### src/rtl/csi2_pkt_hdr_parse.sv
// CSI-2 packet header parser.
// Decodes and ECC-checks the 4-byte packet header of a word-aligned, lane-merged
// CSI-2 byte stream, strips the trailing CRC from long packets and forwards only
// clean, wanted packets. FS/FE short packets drive a frame-level vsync level.
//
// Ports:
//   pixel_clk    in   clock, rising edge
//   reset_n      in   asynchronous active-low reset
//   lane_dat     in   [31:0] merged lane bytes, byte0 = [7:0] first on the wire
//   lane_vld     in   lane_dat valid
//   lane_sot     in   with lane_vld marks a header word: DI=[7:0] WC=[23:8] ECC=[31:24]
//   ecc_end      out  one-cycle pulse per accepted (and reportable) header
//   dat_type     out  [5:0]  DI[5:0] of last accepted header
//   vc           out  [1:0]  DI[7:6] of last accepted header
//   word_cnt     out  [15:0] WC of last accepted header
//   dat_vld      out  payload word valid
//   dat_32bit    out  [31:0] payload word, non-payload byte lanes zeroed
//   rx_vsync_pls out  high from accepted FS to accepted FE
//   ecc_err      out  one-cycle pulse on nonzero header syndrome
//   trunc_err    out  one-cycle pulse when a header cuts short the previous packet
//   err_cnt      out  [7:0] saturating count of ecc_err + trunc_err events
module csi2_pkt_hdr_parse #(
    parameter bit         VC_EN      = 1'b0,
    parameter logic [1:0] VC_SEL     = 2'd0,
    parameter bit         PASS_SHORT = 1'b0
) (
    input  logic        pixel_clk,
    input  logic        reset_n,
    input  logic [31:0] lane_dat,
    input  logic        lane_vld,
    input  logic        lane_sot,
    output logic        ecc_end,
    output logic [5:0]  dat_type,
    output logic [1:0]  vc,
    output logic [15:0] word_cnt,
    output logic        dat_vld,
    output logic [31:0] dat_32bit,
    output logic        rx_vsync_pls,
    output logic        ecc_err,
    output logic        trunc_err,
    output logic [7:0]  err_cnt
);

    typedef enum logic [1:0] {StIdle, StPayload, StDrop} state_e;

    state_e      state_q;
    logic [15:0] bytes_left_q;
    logic [1:0]  crc_left_q;

    // Header decode and ECC (CSI-2 modified Hamming, ECC[7:6] must be zero)
    logic [23:0] hdr;
    logic [5:0]  ecc_calc;
    logic [7:0]  syndrome;
    logic        sot_hit;
    logic        hdr_bad;
    logic        hdr_trunc;
    logic        hdr_long;
    logic        hdr_fsfe;
    logic        vc_ok;

    assign hdr = lane_dat[23:0];

    assign ecc_calc[0] = hdr[0] ^ hdr[1] ^ hdr[2] ^ hdr[4] ^ hdr[5] ^ hdr[7] ^ hdr[10] ^
                         hdr[11] ^ hdr[13] ^ hdr[16] ^ hdr[20] ^ hdr[21] ^ hdr[22] ^ hdr[23];
    assign ecc_calc[1] = hdr[0] ^ hdr[1] ^ hdr[3] ^ hdr[4] ^ hdr[6] ^ hdr[8] ^ hdr[10] ^
                         hdr[12] ^ hdr[14] ^ hdr[17] ^ hdr[20] ^ hdr[21] ^ hdr[22] ^ hdr[23];
    assign ecc_calc[2] = hdr[0] ^ hdr[2] ^ hdr[3] ^ hdr[5] ^ hdr[6] ^ hdr[9] ^ hdr[11] ^
                         hdr[12] ^ hdr[15] ^ hdr[18] ^ hdr[20] ^ hdr[21] ^ hdr[22];
    assign ecc_calc[3] = hdr[1] ^ hdr[2] ^ hdr[3] ^ hdr[7] ^ hdr[8] ^ hdr[9] ^ hdr[13] ^
                         hdr[14] ^ hdr[15] ^ hdr[19] ^ hdr[20] ^ hdr[21] ^ hdr[23];
    assign ecc_calc[4] = hdr[4] ^ hdr[5] ^ hdr[6] ^ hdr[7] ^ hdr[8] ^ hdr[9] ^ hdr[16] ^
                         hdr[17] ^ hdr[18] ^ hdr[19] ^ hdr[20] ^ hdr[22] ^ hdr[23];
    assign ecc_calc[5] = hdr[10] ^ hdr[11] ^ hdr[12] ^ hdr[13] ^ hdr[14] ^ hdr[15] ^
                         hdr[16] ^ hdr[17] ^ hdr[18] ^ hdr[19] ^ hdr[21] ^ hdr[22] ^ hdr[23];

    assign syndrome  = lane_dat[31:24] ^ {2'b00, ecc_calc};
    assign sot_hit   = lane_vld & lane_sot;
    assign hdr_bad   = sot_hit & (syndrome != 8'h00);
    assign hdr_trunc = sot_hit & (state_q != StIdle);
    assign hdr_long  = (lane_dat[5:0] >= 6'h10);
    assign hdr_fsfe  = (lane_dat[5:1] == 5'd0);
    assign vc_ok     = !VC_EN || (lane_dat[7:6] == VC_SEL);

    // Byte accounting for one body word: payload bytes first, then CRC bytes
    logic [2:0]  pay_bytes;
    logic [2:0]  crc_room;
    logic [1:0]  crc_next;
    logic [15:0] bytes_next;
    logic        word_done;
    logic [31:0] masked;
    logic [8:0]  err_sum;

    assign pay_bytes  = (bytes_left_q >= 16'd4) ? 3'd4 : bytes_left_q[2:0];
    assign crc_room   = 3'd4 - pay_bytes;
    assign crc_next   = (crc_room >= {1'b0, crc_left_q}) ? 2'd0 : crc_left_q - crc_room[1:0];
    assign bytes_next = bytes_left_q - {13'd0, pay_bytes};
    assign word_done  = ({1'b0, bytes_left_q} + {15'd0, crc_left_q}) <= 17'd4;
    assign err_sum    = {1'b0, err_cnt} + {8'd0, hdr_bad} + {8'd0, hdr_trunc};

    always_comb begin
        masked = 32'h0;
        for (int i = 0; i < 4; i++) begin
            if (3'(i) < pay_bytes) masked[8*i +: 8] = lane_dat[8*i +: 8];
        end
    end

    always_ff @(posedge pixel_clk or negedge reset_n) begin
        if (!reset_n) begin
            state_q      <= StIdle;
            bytes_left_q <= 16'd0;
            crc_left_q   <= 2'd0;
            ecc_end      <= 1'b0;
            dat_type     <= 6'd0;
            vc           <= 2'd0;
            word_cnt     <= 16'd0;
            dat_vld      <= 1'b0;
            dat_32bit    <= 32'd0;
            rx_vsync_pls <= 1'b0;
            ecc_err      <= 1'b0;
            trunc_err    <= 1'b0;
            err_cnt      <= 8'd0;
        end else begin
            ecc_end   <= 1'b0;
            dat_vld   <= 1'b0;
            ecc_err   <= hdr_bad;
            trunc_err <= hdr_trunc;
            err_cnt   <= err_sum[8] ? 8'hFF : err_sum[7:0];

            if (sot_hit) begin
                // A header always restarts parsing, aborting any packet in flight
                bytes_left_q <= lane_dat[23:8];
                crc_left_q   <= 2'd2;
                if (hdr_bad) begin
                    state_q <= StIdle;
                end else if (!vc_ok) begin
                    state_q <= hdr_long ? StDrop : StIdle;
                end else begin
                    state_q  <= hdr_long ? StPayload : StIdle;
                    dat_type <= lane_dat[5:0];
                    vc       <= lane_dat[7:6];
                    word_cnt <= lane_dat[23:8];
                    ecc_end  <= hdr_long || hdr_fsfe || PASS_SHORT;
                    if (lane_dat[5:0] == 6'h00) rx_vsync_pls <= 1'b1;
                    if (lane_dat[5:0] == 6'h01) rx_vsync_pls <= 1'b0;
                end
            end else if (lane_vld && state_q != StIdle) begin
                if (state_q == StPayload && pay_bytes != 3'd0) begin
                    dat_vld   <= 1'b1;
                    dat_32bit <= masked;
                end
                bytes_left_q <= bytes_next;
                crc_left_q   <= crc_next;
                if (word_done) state_q <= StIdle;
            end
        end
    end

endmodule

### config.mk
export PLATFORM = asap7
export DESIGN_NAME = csi2_pkt_hdr_parse
export DESIGN_NICKNAME = d
export VERILOG_FILES = /design/src/rtl/csi2_pkt_hdr_parse.sv
export SDC_FILE = /design/constraint.sdc
export NUM_CORES = 1
export LEC_CHECK = 0
export BUFFER_PORTS_ARGS = -buffer_cell BUFx4_ASAP7_75t_R
export CAP_MARGIN = 10
export CORE_MARGIN = 1.5
export CORE_UTILIZATION = 30
export CORNER = TC
export CTS_CLUSTER_SIZE = 25
export DETAILED_ROUTE_END_ITERATION = 10
export GPL_TIMING_DRIVEN = 0
export PLACE_DENSITY = 0.5
export REMOVE_ABC_BUFFERS = 1
export SLEW_MARGIN = 20
export SYNTH_ARGS = -nofsm -noshare
export SYNTH_HDL_FRONTEND = slang
export SYNTH_SLANG_ARGS = --single-unit
### constraint.sdc
# times in ps, capacitances in fF
create_clock -name pixel_clk -period 530 [get_ports pixel_clk]
set_input_delay 79.5 -clock pixel_clk [delete_from_list [all_inputs] [get_ports pixel_clk]]
set_output_delay 79.5 -clock pixel_clk [all_outputs]
set_load 2 [all_outputs]
==> metrics, run 1 <==
DIE AREA=around 350 µm²; Worst-path clk slew=between 20 and 30 ps; register bit count reported by yosys=88; Post-synth top flop=DFFASRHQNx1; headroom to the max-slew limit=between 20% and 30%; number of remaining DRC errors=0; depth of the CTS H-tree=3; static leakage=69.9 nW; Via Count=approximately 5400; crit path launch type=input port; Synth Warn #=1; Placer Congestion=between 0.5 and 0.6; final worst clock skew=5.01 ps; post-detail-place hpwl=between 1000 and 1500 µm; TritonCTS buffer count=9; first-pass GRT wire length=roughly 2800 µm; clock root cell=BUFx4; Layout Nets=roughly 730; core box area=between 200 and 250 µm²; largest net degree at the start of global routing=between 80 and 90; vias in the first global route=4997; initial core utilization=30.3%; outcome=finished clean; Distinct cells, synth=between 40 and 50; Die Wd=approximately 19 µm; Via density=6.64; Final Setup Violations=0; I/O pin count=~110; CP Class=input port to flop; Buf/Inv on CP=1; area grow syn2layout=24.5%; max-slew violation count=0; CP required=around 580 ps; Syn Area/Cell=between 0.1 and 0.15 µm²; Crit path top cell by count=OR3x1; GRT Total Usage=approximately 6.4%; maximum fanout along the worst path=5; Inst Count DP=slightly below 800; total routed wirelength=between 1500 and 2000 µm; total power=roughly 690 µW; fillers=1209; Slew @ Worst Pin=243 ps; Iter 0 DRT Violations=approximately 170; Final ANT Viol Nets=0; total gr overflow=0; crit-path cells=BUFx4 -> XNOR2x2 -> XNOR2x1 -> XNOR2x1 -> XOR2x2 -> OR3x1 -> OAI21x1 -> NAND2x1 -> AND2x2 -> FAx1 -> OR3x1 -> OR3x1 -> OR3x1 -> NOR2x1 -> OR2x2; post-route minimum period=514 ps; arrival time at the worst endpoint=approximately 560 ps; register area share after synthesis=44.6%; Detailed Routing Iterations Pass 1=4; share of cells above drive strength 1=33.0%; maximum clock rate=just under 2 GHz; Synth Instances=about 510; post-synthesis cell area=74.8 µm²; HP Class=input port to asynchronous set/reset pin; CTS tree=done; pwr dens=7380 nW/µm²; Wirelength per Cell=2.31 µm; fin cells=around 800; ys async rst share=100%; antenna cells=0; clock latency on the worst-skew pair=between 60 and 70 ps; Port Buffer Count=roughly 100; Chip Height=roughly 19 µm; worst vdd ir=2.27 mV; CTS Sinks=88; cell with the largest stage delay on the worst path=OR3x1; Final Hold Viols=0; cell family with most CP delay=simple AND/OR/NAND/NOR gates; # rows=58; Largest stage delay, worst path=48 ps; setup_tns=0 ps; worst hold slack=19.1 ps; max_cap viols=0; period utilisation layout=a little over nine tenths; RSZ-0062 raised after global routing=no; CTS Buffer Depth=2; kind of end point of the critical path=flop
## flip-flops by register name, summed over array words and instances (netlist names)
name	flops
trunc_err	1
ecc_err	1
dat_type	6
state_q	1
crc_left_q	2
dat_32bit	32
ecc_end	1
err_cnt	8
dat_vld	1
word_cnt	16
rx_vsync_pls	1
vc	2
bytes_left_q	16
## repair_timing
item | CTS | global route
gates cloned | 2 | 0
endpoints found under the hold margin | 0 | 2
hold buffers | 0 | 1
pin swaps | 1 | 2
setup buffers | 2 | 2
resized for setup | 0 | 1
setup endpoints to repair | 8 | 12
## power by group
group,leakage (nW),total [mW],internal (mW),switching [mW]
clock network,2.26,0.127,0.0561,0.0713
registers,14.3,0.250,0.223,0.0264
logic,53.4,0.310,0.161,0.149
## layout make-up
type / instances / area, µm² / area share, %
Clock buffer: 13 / 1.55 / 1.66
Clock inverter: 3 / 0.277 / 0.297
Inverter: 91 / 3.99 / 4.29
Multi-Input combinational cell: 305 / 34.8 / 37.4
Sequential cell: 88 / 33.4 / 35.8
Tap cell: 116 / 3.38 / 3.63
Tie cell: 88 / 3.85 / 4.13
Timing Repair Buffer: 111 / 11.9 / 12.8
## final timing paths
kind	cells after the start	from	slack, ps	to
max in group asynchronous	4	reset_n	404	err_cnt[6]
max	15	lane_dat[20]	16	err_cnt[1]
min	2	reset_n	19	dat_32bit[1]
min reg2reg	1	word_cnt[5]	57	word_cnt[5]
max reg2reg	7	bytes_left_q[11]	53	dat_32bit[6]
min in group pixel_clk	2	lane_dat[9]	44	dat_32bit[9]
## per-stage QoR
step                setup slack (ps)  util [%]  area [µm²]
floorplan                      -49.7         -        75.8
global placement                -143      36.4        89.8
detailed placement              -145      36.4        89.8
CTS                             8.70      37.3        92.0
global route                    2.18      37.7        93.2
finish                          16.1      37.7        93.2
## placed cells by master, fill, tap and decap left out, types with 2 or more instances in the layout
master	n
AND3x1	34
XOR2x2	9
AND4x2	8
TIEHIx1	88
AO21x2	19
AND2x2	14
AND4x1	23
AO22x1	10
NAND2x1	14
BUFx3	4
BUFx2	2
OA21x2	5
OR2x2	5
XNOR2x1	19
AO21x1	48
DFFASRHQNx1	88
AND5x1	2
AO32x1	7
AO221x1	5
OR4x1	6
BUFx24	2
BUFx4	113
INVx5	2
AOI21x1	7
OA211x2	5
OR3x1	10
NOR2x1	3
INVx1	90
BUFx8	2
OAI21x1	8
XNOR2x2	33
## cell families (layout without fill, tap and decap cells)
group           count (synthesis)  in the layout  synth area share (%)
simple gates                  124            125                  16.0
buf+inv                       116            218                  9.08
compound gates                115            116                  16.1
flops                          88             88                  44.6
xor+xnor                       62             62                  13.7
fa+ha+maj                       2              2                 0.448
other cells                     1             88                0.0585
## cells in the mapped netlist, drive strengths merged, types with 3 or more instances
library cell / n / area share [%]
AO32: 7 / 1.1
DFFASRHQN: 88 / 45
NOR2: 3 / 0.35
AO22: 10 / 1.8
OR2: 5 / 0.58
AND3: 35 / 4.1
AND2: 15 / 1.8
NAND2: 14 / 1.6
XOR2: 10 / 2.2
XNOR2: 52 / 12
OR4: 6 / 0.82
OA21: 5 / 0.68
AO221: 6 / 1.2
INV: 91 / 5.3
AO21: 67 / 8.2
OAI21: 7 / 1.1
OA211: 5 / 0.78
AND4: 30 / 4.2
AOI21: 7 / 1.1
BUF: 25 / 3.8
OR3: 10 / 1.2
## metal layers
layer | routed length, µm | GRT usage (%) | up-vias
M7 | 0 | 0 | -
M1 | - | - | 1952
M2 | 701 | 14.2 | 3041
M4 | 174 | 2.07 | 78
M3 | 934 | 13.3 | 339
M6 | 0 | 0 | 0
M5 | 74 | 1.90 | 0
## worst register-to-register path: cells and delay by family (launching register included)
family	cells	stage delay, ps
buffers and inverters	1	81
AO/OA/AOI/OAI	2	141
flip-flops	1	92
AND/OR/NAND/NOR	4	159
Power figures use the tool's default switching activity.
==> inputs of run 2 (changes only) <==
- RECOVER_POWER: default -> 100
==> metrics, run 2 (synthesis gave the netlist of run 1 again) <==
crit path launch type=input port (unchanged); Wirelength per Cell=2.32 µm (was 2.31 µm); max-slew violation count=0 (unchanged); outcome=finished clean (unchanged); maximum clock rate=1.95 GHz (about the same); total power=684 µW (was 687 µW); Final ANT Viol Nets=0 (unchanged); clock root cell=BUFx4 (unchanged); Via density=6.65 (was 6.64); Slew @ Worst Pin=242 ps (was 243 ps); Layout Nets=731 (unchanged); CTS Sinks=88 (unchanged); commonest cells after routing, fill and taps aside=BUFx4, INVx1, DFFASRHQNx1, TIEHIx1, AO21x1 (unchanged); number of remaining DRC errors=0 (unchanged); R2R Setup Slk=51 ps (was 53 ps); static leakage=68.3 nW (was 69.9 nW); Final Setup Violations=0 (unchanged); CTS tree=done (unchanged); Placer Congestion=0.557 (unchanged); RSZ-0062 raised after global routing=no (unchanged); worst vdd ir=2.26 mV (was 2.27 mV); Port Buffer Count=104 (unchanged); initial core utilization=30.3% (unchanged); Iter 0 DRT Violations=183 (was 171); vias in the first global route=4997 (unchanged); total gr overflow=0 (unchanged); DIE AREA=353 µm² (unchanged); total routed wirelength=1890 µm (was 1880 µm); Detailed Routing Iterations Pass 1=4 (unchanged); max_cap viols=0 (unchanged); headroom to the max-slew limit=24.3% (was 24.0%); I/O pin count=105 (unchanged); GRT Total Usage=6.43% (unchanged); arrival time at the worst endpoint=564 ps (about the same); kind of end point of the critical path=flop (unchanged); share of cells above drive strength 1=32.8% (was 33.0%); fin cells=815 (unchanged); depth of the CTS H-tree=3 (unchanged); post-detail-place hpwl=1310 µm (unchanged); antenna cells=0 (unchanged); Die Wd=18.8 µm (unchanged); largest registers=dat_32bit (32), bytes_left_q (16), word_cnt (16) (unchanged); # rows=58 (unchanged); largest net degree at the start of global routing=89 (unchanged); post-route minimum period=513 ps (was 514 ps); pwr dens=7410 nW/µm² (was 7380 nW/µm²); final worst clock skew=5.22 ps (was 5.01 ps); number of flip-flops in the largest register=32 (unchanged); clock latency on the worst-skew pair=67 ps (about the same); Via Count=5418 (was 5410); area grow syn2layout=23.2% (was 24.5%); maximum fanout along the worst path=5 (unchanged); CP Class=input port to flop (unchanged); Final Hold Viols=0 (unchanged); core box area=247 µm² (unchanged); CP required=580 ps (about the same); HP Class=input port to asynchronous set/reset pin (unchanged); TritonCTS buffer count=9 (unchanged); first-pass GRT wire length=2820 µm (unchanged); CTS Buffer Depth=2 (unchanged); fillers=1219 (was 1209); Chip Height=18.8 µm (unchanged); largest reg by FF count=dat_32bit (unchanged); commonest non-fill, non-tap cell in the layout=BUFx4 (unchanged); Worst-path clk slew=28 ps (about the same); Inst Count DP=790 (unchanged); period utilisation layout=96.8% (was 97.0%)
run 2: changes by cell type in the layout (fill, tap and decap cells not counted):
| cell | before | now |
|---|---|---|
| BUFx2 | 2 | 8 |
| BUFx3 | 4 | 1 |
| BUFx24 | 2 | 0 |
| AND3x1 | 34 | 35 |
| AND3x2 | 1 | 0 |
| BUFx4 | 113 | 112 |
| NAND3x1 | 1 | 2 |
| NAND3x2 | 1 | 0 |
run 2: critical path, cell delays in order:
cell and delay, ps:
BUFx4 26, XNOR2x2 41, XNOR2x1 29, XNOR2x1 29, XOR2x2 36, OR3x1 26
OAI21x1 24, NAND2x1 21, AND2x2 27, FAx1 30, OR3x1 47, OR3x1 41
OR3x1 45, NOR2x1 28, OR2x2 27
run 2: what timing repair did:
action                                  CTS  global route
hold buffers                              0             1
gates resized for setup                   0             1
gates cloned                              2             0
endpoints found under the setup margin    8            12
pin swaps                                 1             2
setup buffers                             2             2
hold endpoints to repair                  0             2
run 2: layout make-up:
cell class | instances | area [µm²] | share of cell area, %
Tap cell | 116 | 3.38 | 3.67
Inverter | 91 | 3.99 | 4.33
Timing Repair Buffer | 111 | 11.1 | 12.0
Multi-Input combinational cell | 305 | 34.7 | 37.6
Tie cell | 88 | 3.85 | 4.17
Clock buffer | 13 | 1.55 | 1.68
Clock inverter | 3 | 0.277 | 0.300
Sequential cell | 88 | 33.4 | 36.2
run 2: path summary, 6_finish.rpt:
kind / start / endpoint / cells past startpoint
setup / recovery: lane_dat[20] / err_cnt[1] / 15
hold / removal: reset_n / dat_32bit[1] / 2
setup reg to reg: bytes_left_q[5] / dat_32bit[6] / 7
hold reg to reg: word_cnt[5] / word_cnt[5] / 1
max in group asynchronous: reset_n / err_cnt[6] / 4
min in group pixel_clk: lane_dat[9] / dat_32bit[9] / 2
run 2: stage by stage:
stage | setup TNS, ps | area [µm²] | setup WS [ps] | utilization (%) | hold slack, ps
finish | 0 | 92.2 | 16.7 | 37.3 | 17.6
detailed placement | -1051 | 89.8 | -145 | 36.4 | 58.6
global route | 0 | 92.2 | 3.19 | 37.3 | 11.7
CTS | 0 | 92.0 | 8.70 | 37.3 | 41.5
floorplan | -298 | 75.8 | -49.7 | - | 56.2
global placement | -1023 | 89.8 | -143 | 36.4 | 58.5
run 2: metal layers:
metal  wire length, µm  GRT usage (%)  up-vias  share of wire [%]
M1                   -              -     1955                  -
M2                 705           14.2     3067                 37
M3                 938           13.3      314                 50
M4                 171           2.07       82                9.1
M5                  72           1.90        0                3.8
M6                   0              0        0                  0
M7                   0              0        -                  0
run 2: report_power, final:
part / leakage (nW) / total [mW] / internal (mW) / switching, mW
Combinational: 51.8 / 0.307 / 0.159 / 0.148
Clock: 2.26 / 0.127 / 0.0561 / 0.0713
Sequential: 14.3 / 0.250 / 0.223 / 0.0264
Total: 68.3 / 0.684 / 0.438 / 0.246
==> inputs of run 3 (changes only) <==
- CORE_UTILIZATION: 30 -> 40
- PLACE_DENSITY: 0.5 -> 0.62
==> metrics, run 3 (synthesis gave the netlist of run 1 again) <==
outcome=complete, but fails checks (was finished clean); failing checks=slew limit; largest reg by FF count=dat_32bit (unchanged); Wirelength per Cell=2.25 µm (was 2.32 µm); largest registers=dat_32bit (32), bytes_left_q (16), word_cnt (16) (unchanged); Reg2Reg Depth=7 (unchanged); TritonCTS buffer count=9 (unchanged); Detailed Routing Iterations Pass 1=2 (was 4); crit path launch type=input port (unchanged); Internal Dissipation=428 µW (was 438 µW); Worst Hold Endpoint=dat_32bit[9]; post-route minimum period=508 ps (was 513 ps); core box area=184 µm² (was 247 µm²); cell family with most CP delay=simple AND/OR/NAND/NOR gates (unchanged); CP Class=input port to flop (unchanged); Comb pwr share=45.5% (was 44.8%); antenna cells=0 (unchanged); kind of end point of the critical path=flop (unchanged); Post-Place Cell Area=89.3 µm² (was 89.8 µm²); total routed wirelength=1790 µm (was 1890 µm); register area=33.4 µm² (unchanged); Switch Pwr=247 µW (was 246 µW); worst vdd ir=1.70 mV (was 2.26 mV); static leakage=67.6 nW (was 68.3 nW); clock latency on the worst-skew pair=66 ps (was 67 ps); Hold Crit Start=lane_dat[9]; Worst-path clk slew=28 ps (about the same); Largest stage delay, worst path=46 ps (was 47 ps); final worst clock skew=4.33 ps (was 5.22 ps); clock root cell=BUFx4 (unchanged); Chip Height=16.7 µm (was 18.8 µm); clock network power share=17.5% (was 18.6%); Slew @ Worst Pin=420 ps (was 242 ps); Die Wd=16.7 µm (was 18.8 µm); Min-Delay Path Depth=2; Via Count=5413 (was 5418); max-slew violation count=89 (was 0); share of cells above drive strength 1=32.4% (was 32.8%); Placer Congestion=0.548 (was 0.557); Layout Nets=727 (was 731); fillers=974 (was 1219); post-detail-place hpwl=1240 µm (was 1310 µm); CTS Buffer Depth=2 (unchanged); Final Hold Viols=0 (unchanged); CTS Sinks=88 (unchanged); largest net degree at the start of global routing=89 (unchanged); GRT Total Usage=7.80% (was 6.43%); Seq pwr share=37.0% (was 36.5%); Via density=6.81 (was 6.65); switching share of power=36.6% (was 35.9%); vias in the first global route=4899 (was 4997); post-route cell area=91.5 µm² (was 92.2 µm²); max_cap viols=0 (unchanged); Crit path top cell by count=OR3x1 (unchanged); Port Buffer Count=104 (unchanged); Final ANT Viol Nets=0 (unchanged); I/O pin count=105 (unchanged); period utilisation layout=95.8% (was 96.8%); CTS tree=done (unchanged); Reg2Reg Launch Point=bytes_left_q[5] (unchanged); commonest cells after routing, fill and taps aside=BUFx4, INVx1, DFFASRHQNx1, TIEHIx1, AO21x1 (unchanged); Buf/Inv on CP=1 (unchanged); depth of the CTS H-tree=3 (unchanged); pwr dens=7370 nW/µm² (was 7410 nW/µm²); maximum fanout along the worst path=5 (unchanged); R2R Setup Slk=42 ps (was 51 ps); worst hold slack=44.3 ps (was 17.6 ps); # rows=50 (was 58); crit-path cells=BUFx4 -> XNOR2x2 -> XNOR2x1 -> XNOR2x1 -> XOR2x2 -> OR3x1 -> OAI21x1 -> NAND2x1 -> AND2x2 -> FAx1 -> OR3x1 -> OR3x1 -> OR3x1 -> NOR2x1 -> OR2x2 (unchanged); number of flip-flops in the largest register=32 (unchanged); arrival time at the worst endpoint=557 ps (was 564 ps); commonest non-fill, non-tap cell in the layout=BUFx4 (unchanged); Iter 0 DRT Violations=154 (was 183); Critical R2R Capture=dat_32bit[6] (unchanged); cell with the largest stage delay on the worst path=OR3x1 (unchanged); RSZ-0062 raised after global routing=no (unchanged); initial core utilization=40.6% (was 30.3%); Multi-input gate area=34.7 µm² (unchanged); HP Class=input port to flop (was input port to asynchronous set/reset pin); area grow syn2layout=22.3% (was 23.2%); DIE AREA=278 µm² (was 353 µm²); CP required=579 ps (was 580 ps); first-pass GRT wire length=2770 µm (was 2820 µm); headroom to the max-slew limit=-31.2% (was 24.3%); Final Setup Violations=0 (unchanged); maximum clock rate=1.97 GHz (was 1.95 GHz); number of remaining DRC errors=0 (unchanged); total gr overflow=0 (unchanged)
## run 3: cell count changes in the layout (fill, tap and decap cells not counted)
cell,previous run,this run
BUFx4,112,111
BUFx8,2,0
CKINVDCx5p33,0,1
INVx5,2,1
BUFx2,8,5
INVx4,0,2
## run 3: worst max path at each step
stage / from / end / slack, ps / depth (start not counted)
finish: lane_dat[20] / err_cnt[1] / 22 / 15
global route: lane_dat[20] / err_cnt[1] / 8 / 15
CTS: bytes_left_q[11] / dat_32bit[6] / 10 / 7
detailed placement: lane_dat[20] / err_cnt[1] / -138 / 15
global placement: lane_dat[20] / err_cnt[1] / -137 / 15
floorplan: lane_dat[17] / err_cnt[1] / -50 / 14
## run 3: final cells by class
cell class | count | share of cell area (%)
Timing Repair Buffer | 107 | 11.8
Clock buffer | 11 | 1.31
Tap cell | 100 | 3.19
Sequential cell | 88 | 36.5
Inverter | 91 | 4.37
Clock inverter | 5 | 0.733
Tie cell | 88 | 4.21
Multi-Input combinational cell | 305 | 37.9
## run 3: metal layers
layer / part of all wire [%] / global-route usage, % / routed length (µm) / up-vias
M5: 4.6 / 2.78 / 82 / 0
M7: 0 / 0 / 0 / -
M6: 0 / 0 / 0 / 0
M1: - / - / - / 1943
M2: 37 / 17.3 / 657 / 3048
M4: 8.9 / 2.09 / 159 / 73
M3: 50 / 15.9 / 892 / 349
## run 3: metrics by stage
step	instances	setup WS, ps	power, mW	util, %	TNS [ps]
after CTS	794	9.58	0.680	49.7	0
after floorplan	570	-49.7	0.441	-	-298
after detailed placement	774	-138	0.555	48.4	-997
after global placement	774	-137	0.552	48.4	-981
final	795	22.0	0.675	49.6	0
after global routing	795	7.65	0.701	49.6	0
## run 3: what timing repair did
action                     in CTS  in global routing
setup buffers                   2                  1
pin swaps                       1                  1
setup endpoints to repair       8                  8
hold buffers                    0                  0
resized for setup               0                  1
cloned                          2                  0
## run 3: power groups by stage
| stage | Sequential (mW) | Clock (mW) | Combinational, mW |
|---|---|---|---|
| after floorplan | 0.252 | 0 | 0.189 |
| after global placement | 0.254 | 0 | 0.298 |
| after detailed placement | 0.255 | 0 | 0.300 |
| after CTS | 0.250 | 0.120 | 0.310 |
| after global routing | 0.253 | 0.126 | 0.322 |
| final | 0.250 | 0.118 | 0.307 |
